$ cat src/rtl/rs_gf_pkg.sv
// GF(2^M) helpers shared by the RS syndrome stream.
//   GF_M_DEF / GF_POLY_DEF : default field, GF(16) with x^4+x+1
//   GF_MAX_M               : widest field the helpers support
//   gf_xtime               : multiply by alpha (x) with reduction
//   gf_alpha_pow           : alpha^e, exponent taken mod 2^M-1
//   gf_mul_const           : a * c by shift-and-add; with c constant this
//                            collapses to a pure XOR network
//   clog2_f                : ceiling log2
package rs_gf_pkg;

  localparam int unsigned GF_MAX_M = 16;
  localparam int unsigned GF_M_DEF = 4;
  localparam logic [GF_M_DEF:0] GF_POLY_DEF = 5'b10011;

  function automatic int unsigned clog2_f(input int unsigned v);
    int unsigned r;
    r = 0;
    for (int unsigned i = 0; i < 32; i++) begin
      if ((64'd1 << r) < 64'(v)) r = r + 1;
    end
    return r;
  endfunction

  function automatic logic [GF_MAX_M-1:0] gf_xtime(
    input logic [GF_MAX_M-1:0] x,
    input int unsigned         m,
    input logic [GF_MAX_M:0]   poly
  );
    logic [GF_MAX_M:0] t;
    t = {x, 1'b0};
    if (t[m]) t = t ^ poly;
    return t[GF_MAX_M-1:0];
  endfunction

  function automatic int unsigned gf_alpha_pow(
    input int unsigned       e,
    input int unsigned       m,
    input logic [GF_MAX_M:0] poly
  );
    logic [GF_MAX_M-1:0] x;
    int unsigned order;
    order = (32'd1 << m) - 32'd1;
    x = '0;
    x[0] = 1'b1;
    for (int unsigned i = 0; i < (e % order); i++) begin
      x = gf_xtime(x, m, poly);
    end
    return 32'(x);
  endfunction

  function automatic logic [GF_MAX_M-1:0] gf_mul_const(
    input logic [GF_MAX_M-1:0] a,
    input logic [GF_MAX_M-1:0] c,
    input int unsigned         m,
    input logic [GF_MAX_M:0]   poly
  );
    logic [GF_MAX_M-1:0] r;
    r = '0;
    // Horner over the bits of c, MSB first.
    for (int unsigned i = 0; i < m; i++) begin
      r = gf_xtime(r, m, poly);
      if (c[m - 1 - i]) r = r ^ a;
    end
    return r;
  endfunction

endpackage

$ cat src/rtl/rs_syndrome_stream_if.sv
// Symbol-in / syndrome-out bundle of rs_syndrome_stream.
//   IN_VALID, IN_SOF, IN_SERIAL : symbol stream into the calculator
//   SYN_VALID, S_OUT, SYM_CNT   : registered results out of it
//   ERR_DET                     : present only with RS_SYN_ERR_FLAG_EN
// master = symbol source / syndrome sink, slave = the calculator.
interface rs_syndrome_stream_if
  import rs_gf_pkg::*;
#(
  parameter int unsigned M    = GF_M_DEF,
  parameter int unsigned N    = 15,
  parameter int unsigned NSYN = 4
) ();

  localparam int unsigned CW = clog2_f(N + 1);

  logic              IN_VALID;
  logic              IN_SOF;
  logic [M-1:0]      IN_SERIAL;
  logic              SYN_VALID;
  logic [NSYN*M-1:0] S_OUT;
  logic [CW-1:0]     SYM_CNT;
`ifdef RS_SYN_ERR_FLAG_EN
  logic              ERR_DET;
`endif

  modport master (
    output IN_VALID, IN_SOF, IN_SERIAL,
`ifdef RS_SYN_ERR_FLAG_EN
    input  ERR_DET,
`endif
    input  SYN_VALID, S_OUT, SYM_CNT
  );

  modport slave (
    input  IN_VALID, IN_SOF, IN_SERIAL,
`ifdef RS_SYN_ERR_FLAG_EN
    output ERR_DET,
`endif
    output SYN_VALID, S_OUT, SYM_CNT
  );

endinterface

$ cat src/rtl/rs_syn_cell.sv
// One syndrome accumulator: acc <= acc*ROOT ^ sym on each enabled symbol,
// or acc <= sym on the first symbol of a frame.
//   clk, rst  : clock, async active-high reset
//   en        : symbol accepted this cycle
//   first     : symbol starts a frame (old contents discarded)
//   sym       : received symbol
//   acc_next  : value acc takes at this edge if en (used for the
//               frame-completing snapshot)
module rs_syn_cell
  import rs_gf_pkg::*;
#(
  parameter int unsigned M         = GF_M_DEF,
  parameter logic [M:0]  PRIM_POLY = GF_POLY_DEF,
  parameter int unsigned ROOT      = 2
) (
  input  logic         clk,
  input  logic         rst,
  input  logic         en,
  input  logic         first,
  input  logic [M-1:0] sym,
  output logic [M-1:0] acc_next
);

  localparam logic [GF_MAX_M:0]   POLY_EXT = (GF_MAX_M + 1)'(PRIM_POLY);
  localparam logic [GF_MAX_M-1:0] ROOT_V   = ROOT[GF_MAX_M-1:0];

  logic [M-1:0]        acc;
  logic [GF_MAX_M-1:0] acc_ext;
  logic [GF_MAX_M-1:0] prod_ext;
  logic                unused_hi;

  always_comb begin
    acc_ext         = '0;
    acc_ext[M-1:0]  = acc;
    prod_ext        = gf_mul_const(acc_ext, ROOT_V, M, POLY_EXT);
    acc_next        = first ? sym : (prod_ext[M-1:0] ^ sym);
  end

  // Product bits above M are always zero after reduction.
  assign unused_hi = ^prod_ext;

  always_ff @(posedge clk or posedge rst) begin
    if (rst) begin
      acc <= '0;
    end else if (en) begin
      acc <= acc_next;
    end
  end

endmodule

$ cat src/rtl/rs_syndrome_stream.sv
// Streaming RS(N,K) syndrome calculator over GF(2^M).
//   CLK, RESET : clock (rising edge), async active-high reset
//   bus        : rs_syndrome_stream_if slave modport
//     IN_VALID/IN_SOF/IN_SERIAL : symbols, highest degree first, gaps allowed
//     SYN_VALID : one-cycle pulse, S_OUT holds a completed frame's syndromes
//     S_OUT     : S_j at [j*M +: M], S_j = r(alpha^(FCR+j))
//     SYM_CNT   : symbols accepted in the current frame (0..N-1)
//     ERR_DET   : OR of the new syndromes; only with RS_SYN_ERR_FLAG_EN
// Optional feature macro: RS_SYN_ERR_FLAG_EN.
module rs_syndrome_stream
  import rs_gf_pkg::*;
#(
  parameter int unsigned M         = GF_M_DEF,
  parameter logic [M:0]  PRIM_POLY = GF_POLY_DEF,
  parameter int unsigned N         = 15,
  parameter int unsigned NSYN      = 4,
  parameter int unsigned FCR       = 1
) (
  input logic                  CLK,
  input logic                  RESET,
  rs_syndrome_stream_if.slave  bus
);

  localparam int unsigned        CW       = clog2_f(N + 1);
  localparam logic [GF_MAX_M:0]  POLY_EXT = (GF_MAX_M + 1)'(PRIM_POLY);

  logic              first;
  logic              done;
  logic [CW-1:0]     cnt_inc;
  logic [NSYN*M-1:0] s_next;

  // A zero count also starts a frame: covers reset, completion and
  // back-to-back frames that arrive without IN_SOF.
  always_comb begin
    first   = bus.IN_SOF || (bus.SYM_CNT == '0);
    cnt_inc = first ? CW'(1) : (bus.SYM_CNT + CW'(1));
    done    = bus.IN_VALID && (cnt_inc == CW'(N));
  end

  for (genvar j = 0; j < NSYN; j++) begin : g_cell
    rs_syn_cell #(
      .M         (M),
      .PRIM_POLY (PRIM_POLY),
      .ROOT      (gf_alpha_pow(FCR + 32'(j), M, POLY_EXT))
    ) u_cell (
      .clk      (CLK),
      .rst      (RESET),
      .en       (bus.IN_VALID),
      .first    (first),
      .sym      (bus.IN_SERIAL),
      .acc_next (s_next[j*M +: M])
    );
  end

  always_ff @(posedge CLK or posedge RESET) begin
    if (RESET) begin
      bus.SYN_VALID <= 1'b0;
      bus.S_OUT     <= '0;
      bus.SYM_CNT   <= '0;
`ifdef RS_SYN_ERR_FLAG_EN
      bus.ERR_DET   <= 1'b0;
`endif
    end else begin
      bus.SYN_VALID <= done;
      if (bus.IN_VALID) begin
        bus.SYM_CNT <= done ? '0 : cnt_inc;
      end
      if (done) begin
        bus.S_OUT   <= s_next;
`ifdef RS_SYN_ERR_FLAG_EN
        bus.ERR_DET <= |s_next;
`endif
      end
    end
  end

endmodule

$ cat src/flat_wrapper.sv
// flat-port wrapper written by rule: the top's interface ports become plain ports
module rs_syndrome_stream_flat import rs_gf_pkg::*;
#(
  parameter int unsigned M         = GF_M_DEF,
  parameter logic [M:0]  PRIM_POLY = GF_POLY_DEF,
  parameter int unsigned N         = 15,
  parameter int unsigned NSYN      = 4,
  parameter int unsigned FCR       = 1
)
  (CLK, RESET, bus_IN_VALID, bus_IN_SOF, bus_IN_SERIAL, bus_SYN_VALID, bus_S_OUT, bus_SYM_CNT);
  rs_syndrome_stream_if #(.M(M), .N(N), .NSYN(NSYN)) bus_i ();
  input logic CLK;
  input logic RESET;
  input wire logic [$bits(bus_i.IN_VALID)-1:0] bus_IN_VALID;
  input wire logic [$bits(bus_i.IN_SOF)-1:0] bus_IN_SOF;
  input wire logic [$bits(bus_i.IN_SERIAL)-1:0] bus_IN_SERIAL;
  output wire logic [$bits(bus_i.SYN_VALID)-1:0] bus_SYN_VALID;
  output wire logic [$bits(bus_i.S_OUT)-1:0] bus_S_OUT;
  output wire logic [$bits(bus_i.SYM_CNT)-1:0] bus_SYM_CNT;
  assign bus_i.IN_VALID = bus_IN_VALID;
  assign bus_i.IN_SOF = bus_IN_SOF;
  assign bus_i.IN_SERIAL = bus_IN_SERIAL;
  assign bus_SYN_VALID = bus_i.SYN_VALID;
  assign bus_S_OUT = bus_i.S_OUT;
  assign bus_SYM_CNT = bus_i.SYM_CNT;
  rs_syndrome_stream #(.M(M), .PRIM_POLY(PRIM_POLY), .N(N), .NSYN(NSYN), .FCR(FCR)) u_core (.CLK(CLK), .RESET(RESET), .bus(bus_i));
endmodule
$ cat config.mk
export PLATFORM = asap7
export DESIGN_NAME = rs_syndrome_stream_flat
export DESIGN_NICKNAME = d
export VERILOG_FILES = /design/src/rtl/rs_gf_pkg.sv /design/src/rtl/rs_syndrome_stream_if.sv /design/src/rtl/rs_syn_cell.sv /design/src/rtl/rs_syndrome_stream.sv /design/src/flat_wrapper.sv
export SDC_FILE = /design/constraint.sdc
export NUM_CORES = 1
export LEC_CHECK = 0
export ABC_AREA = 1
export BUFFER_PORTS_ARGS = -buffer_cell BUFx2_ASAP7_75t_R
export CORE_MARGIN = 1.2
export CORE_UTILIZATION = 35
export CORNER = TC
export CTS_CLUSTER_DIAMETER = 10
export DETAILED_ROUTE_END_ITERATION = 8
export PLACE_DENSITY = 0.58
export SETUP_SLACK_MARGIN = 50.0
export SYNTH_ARGS = -nofsm -noshare
export SYNTH_HDL_FRONTEND = slang
export SYNTH_HIERARCHICAL = 1
export SYNTH_MINIMUM_KEEP_SIZE = 0
export SYNTH_SLANG_ARGS = --single-unit
$ cat constraint.sdc
# times in ps, capacitances in fF
create_clock -name CLK -period 380 [get_ports CLK]
set_input_delay 57 -clock CLK [delete_from_list [all_inputs] [get_ports CLK]]
set_output_delay 57 -clock CLK [all_outputs]
set_load 3 [all_outputs]
# Word-level counts from Yosys, hierarchy flattened
# Index checks and enable logic that the tools add are counted.
# Widths: inputs -> output; s select.
# word_totals
reg_bits,37
latch_bits,0
mem_bits_rw,0
rom_bits,0
input_bits,8
out_inout_bits,21
elab_cells,37
memories,0
# op_classes
n_addsub,1
n_mul,0
div_mod_pow,0
n_lt_le_gt_ge,0
n_eq_ne,1
n_shift,0
n_mux,13
bitwise_logic,12
n_reduce_logical,3
# op_table
operator,n
$mux 4,6
$xor 4x4->4,5
$mux 2,7
$not 2->2,7
$add 4x1->4 const B,1
$eq 4x4->1 const B,1
$logic_not 4->1,1
$logic_and 1x1->1,1
$logic_or 1x1->1,1

# Logic depth before layout (Yosys ltp)
# depth
depth_word,8
ltp_mapped,11

# Cells and area by module
# The synthesis kept the hierarchy.
# modules_own_cells
mod,instances,cells_each,area_per_inst_um2,seq_area_each_um2
rs_syndrome_stream,1,134,21.433,7.961
rs_syn_cell (u_core.g_cell[2].u_cell),1,47,5.613,1.516
rs_syn_cell (u_core.g_cell[1].u_cell),1,41,5.190,1.516
rs_syn_cell (u_core.g_cell[3].u_cell),1,41,5.016,1.516
rs_syn_cell (u_core.g_cell[0].u_cell),1,32,4.082,1.516

# Worst setup path before layout
# Ideal clock, no wire load.
# synth_timing
kind,flip-flop to flip-flop
start,"reg, netlist name u_core/bus.SYM_CNT[0]"
end,"reg, netlist name u_core/bus.S_OUT[15]"
setup_time_ps,20.3
arrival_ps,311.7
setup_slack_ps,48.0
path_stages_with_launch,10
period_less_slack_ps,332.0
cell_sequence,DFFASRHQNx1 > NAND2x2 > OAI21x1 > INVx1 > OA21x2 > OA21x2 > XNOR2x2 > INVx1 > NOR3x2 > NOR2x2
# synth_via
word_cells_on_any_way,7
classes_between,add/sub (1); eq/ne (1); mux (2); reduce/logical (3)
# synth_rtl
element,line_no,text
$logic_not 4->1,rs_syndrome_stream.sv:35,first = bus.IN_SOF || (bus.SYM_CNT == '0);
$logic_or 1x1->1,rs_syndrome_stream.sv:35,
net u_core.first,rs_syndrome_stream.sv:27,logic first;
$mux 4,rs_syn_cell.sv:36,acc_next = first ? sym : (prod_ext[M-1:0] ^ sym);
net u_core.s_next[15],rs_syndrome_stream.sv:30,logic [NSYN*M-1:0] s_next;
# The timed path passes the listed nets, and every way through them passes these cells.
# A chain may end at the register's enable or synchronous reset.

# Worst setup path after layout
# layout_timing
start,"reg, netlist name u_core/bus.SYM_CNT[3]"
end,"reg, netlist name u_core/bus.S_OUT[5]"
# layout_via
word_cells_on_any_way,7
classes_between,add/sub (1); eq/ne (1); mux (2); reduce/logical (3)
# layout_rtl
element,line_no
$logic_not 4->1,rs_syndrome_stream.sv:35
$logic_or 1x1->1,rs_syndrome_stream.sv:35
net u_core.first,rs_syndrome_stream.sv:27
$mux 4,rs_syn_cell.sv:36
net u_core.s_next[5],rs_syndrome_stream.sv:30
# The timed path passes the listed nets, and every way through them passes these cells.

==> impl_metrics.py <==
metrics = {
    "yosys": {
        "synth_seq_cells": 37,
        "ys_seq_area_share_pct": 33.9,
        "yosysWarnings": 37,
        "synth-main-ff-cell": "DFFASRHQNx1",
        "syn_area_sq_um": 41.3,
        "syn_area_per_cell_sq_um": 0.140,
        "synth.distinct_cells": 30,
        "async_reset_ff_share_pct": 100,
        "netlist_instances": 295,
    },
    "power_and_ir_drop": {
        "p_sw_mw": 0.126,
        "power.internal_mw": 0.188,
        "irDropWorstVdd_mv": 2.34,
        "leakagePower_nw": 32.0,
        "sw_frac_of_total_pct": 40.1,
        "power_frac_comb_pct": 36.3,
        "clockPowerShare_pct": 29.0,
        "powerDensity_nw_per_um2": 6610,
        "power.share.sequential_pct": 34.7,
    },
    "setup_path": {
        "startpoint": "u_core/bus.SYM_CNT[3]",
        "worstPathArrival_ps": 350,
        "cp_top_family": "flip-flops",
        "worstSetupPathType": "register to register",
        "cp_common_cell": "NAND2x2",
        "critical_path_required_ps": 419,
        "crit_path_max_fanout": 15,
        "cp-start-kind": "register",
        "r2r-start": "u_core/bus.SYM_CNT[3]",
        "end_kind": "register",
        "cp_cell_sequence": "NAND2x2 -> OAI21x1 -> BUFx4f -> AOI21x1 -> NAND2x2 -> XOR2x1 -> INVx2 -> NOR3x2 -> NOR2x2",
        "path_buf_inv": 2,
        "slowest_stage": "DFFASRHQNx1",
        "slowest_delay_ps": 81,
    },
    "timing": {
        "setup_ws_ps": 69.2,
        "fin_setup_tns_ps": 0,
        "relSlewSlack_pct": 38.6,
        "hold_viol_final": 0,
        "post-route-min-period_ps": 311,
        "max_clock_freq_mhz": 3220,
        "setup_viol": 0,
        "slew_violations": 0,
        "tightest_slew_ps": 196,
        "grt_setup_unrepaired": "false",
        "period_share_pct": 81.8,
        "fin_skew_ps": 3.01,
    },
    "placement": {
        "hpwl_um": 515,
        "io_buffers": 28,
        "post-place-ws_ps": 52.6,
        "dpl.cell_count": 424,
        "routabilityCongestion": 0.548,
        "place_area_sq_um": 45.8,
    },
    "routing": {
        "post_drt_wl_per_cell_um": 1.49,
        "num_vias": 2363,
        "avgViaCountPerCell": 5.38,
        "ant_nets": 0,
        "drt_iter0_markers": 40,
        "firstDrtPassIters": 4,
        "drc": 0,
        "wirelength_um": 655,
    },
    "floorplan": {
        "core.rowCount": 39,
        "die_y_um": 13.3,
        "ios": 29,
        "die_w_um": 13.3,
        "die_area_sq_um": 176,
        "start_util_pct": 36.3,
        "core_area_sq_um": 114,
    },
    "clock_tree": {
        "cts_sinks": 37,
        "clkLatencyLatePin_ps": 56,
        "cts_buffers": 5,
        "clock_path_buffers": 2,
        "htreeDepth": 2,
        "cts_tree": "built",
        "clockRootBuffer": "BUFx4",
        "hold_buffers": 0,
        "clk_pin_slew_worst_paths_ps": 23,
    },
    "grt": {
        "use_m4_pct": 1.63,
        "overflow": 0,
        "grt_pass1_vias": 2237,
        "grt_use_total_pct": 4.87,
        "grt_util_m2_pct": 12.1,
        "grt_pass1_wl_um": 1120,
        "grt_max_degree": 26,
        "grt.busiest_layer": "M2",
        "m3_usage_pct": 8.52,
    },
    "final_layout": {
        "final_area_sq_um": 47.5,
        "area_growth_pct": 14.9,
        "antenna_cells": 0,
        "final_util_pct": 41.7,
        "drive_gt1_share_pct": 33.5,
        "nets": 368,
        "stdcell_count": 439,
    },
    "outcome": {
        "status": "finished clean",
    },
    "flow_run": {
        "maxCapViolCount": 0,
    },
    "worst_hold_path": {
        "worstHoldPathType": "input port to asynchronous set/reset pin",
    },
}
## stage by stage
step                total power [mW]  hold slack, ps
global route                   0.327            7.06
global placement               0.223            69.7
floorplan                      0.216            44.5
finish                         0.314            9.16
detailed placement             0.223            70.1
CTS                            0.314            7.74
## Yosys cell counts, types with 6 or more instances
master	number	share of area (%)
AOI21x1	33	9.3
BUFx6f	6	2.1
DFFASRHQNx1	37	34
INVx1	49	5.2
INVx2	9	1.3
INVx3	8	1.4
NAND2x1	17	3.6
NOR2x1	29	6.1
NOR2x2	15	5.3
NOR3x1	7	2.7
NOR3x2	10	7.1
OAI21x1	14	4.0
XNOR2x1	6	2.5
## layout make-up
type	count	area, sq um
Fill cell	565	66.3
Multi-Input combinational cell	172	21.8
Sequential cell	37	14.0
Inverter	67	3.41
Timing Repair Buffer	40	3.24
Tap cell	78	2.27
Tie cell	37	1.62
Clock buffer	8	1.06
## cells by family (layout without fill, tap and decap cells)
| family | count (synthesis) | in the layout | share of synthesized area (%) |
|---|---|---|---|
| other | 5 | 37 | 0.529 |
| DFF | 37 | 37 | 33.9 |
| and+or+nand+nor | 97 | 97 | 30.4 |
| AOI/OAI and AO/OA | 60 | 60 | 16.3 |
| buffers and inverters | 81 | 115 | 12.7 |
| xor gates and xnor gates | 15 | 15 | 6.07 |
## per-layer routing
metal | wire length, um | vias to the layer above
M1 | - | 954
M2 | 291 | 1332
M3 | 307 | 60
M4 | 35 | 17
M5 | 21 | 0
M6 | 0 | 0
M7 | 0 | -
## cells in the final DEF (no fill, tap or decap), types with 10 or more instances in the layout
master	instances
AOI21x1	33
BUFx2	28
DFFASRHQNx1	37
INVx1	48
INVx2	10
NAND2x1	17
NOR2x1	29
NOR2x2	15
NOR3x2	10
OAI21x1	14
TIEHIx1	37
## state kept, by name, summed over array words and instances (netlist names)
register	count
u_core/bus.S_OUT	16
u_core/g_cell.u_cell/acc	16
u_core/bus.SYM_CNT	4
u_core/bus.SYN_VALID	1
## worst paths after layout
check	to	slack [ps]	depth (start not counted)
max	u_core/bus.S_OUT[5]	69	9
min	u_core/g_cell[2].u_cell/acc[3]	9	2
max reg2reg	u_core/bus.S_OUT[5]	69	9
min reg2reg	u_core/bus.S_OUT[12]	69	3
max in group asynchronous	u_core/bus.S_OUT[12]	286	2
min in group CLK	u_core/g_cell[2].u_cell/acc[3]	34	2
## timing repair
item / in CTS / in global routing
resized for setup: 0 / 1
setup endpoints to repair: 0 / 5
setup buffers: 0 / 7
endpoints found under the hold margin: 0 / 0
## power by group through the flow
stage	clock network [mW]	registers [mW]	logic, mW
6_report	0.0910	0.109	0.114
5_1_grt	0.0968	0.110	0.120
4_1_cts	0.0931	0.110	0.111
3_5_place_dp	0	0.112	0.111
3_3_place_gp	0	0.112	0.110
2_1_floorplan	0	0.108	0.108
No activity file was read; power rests on OpenSTA's default activity.
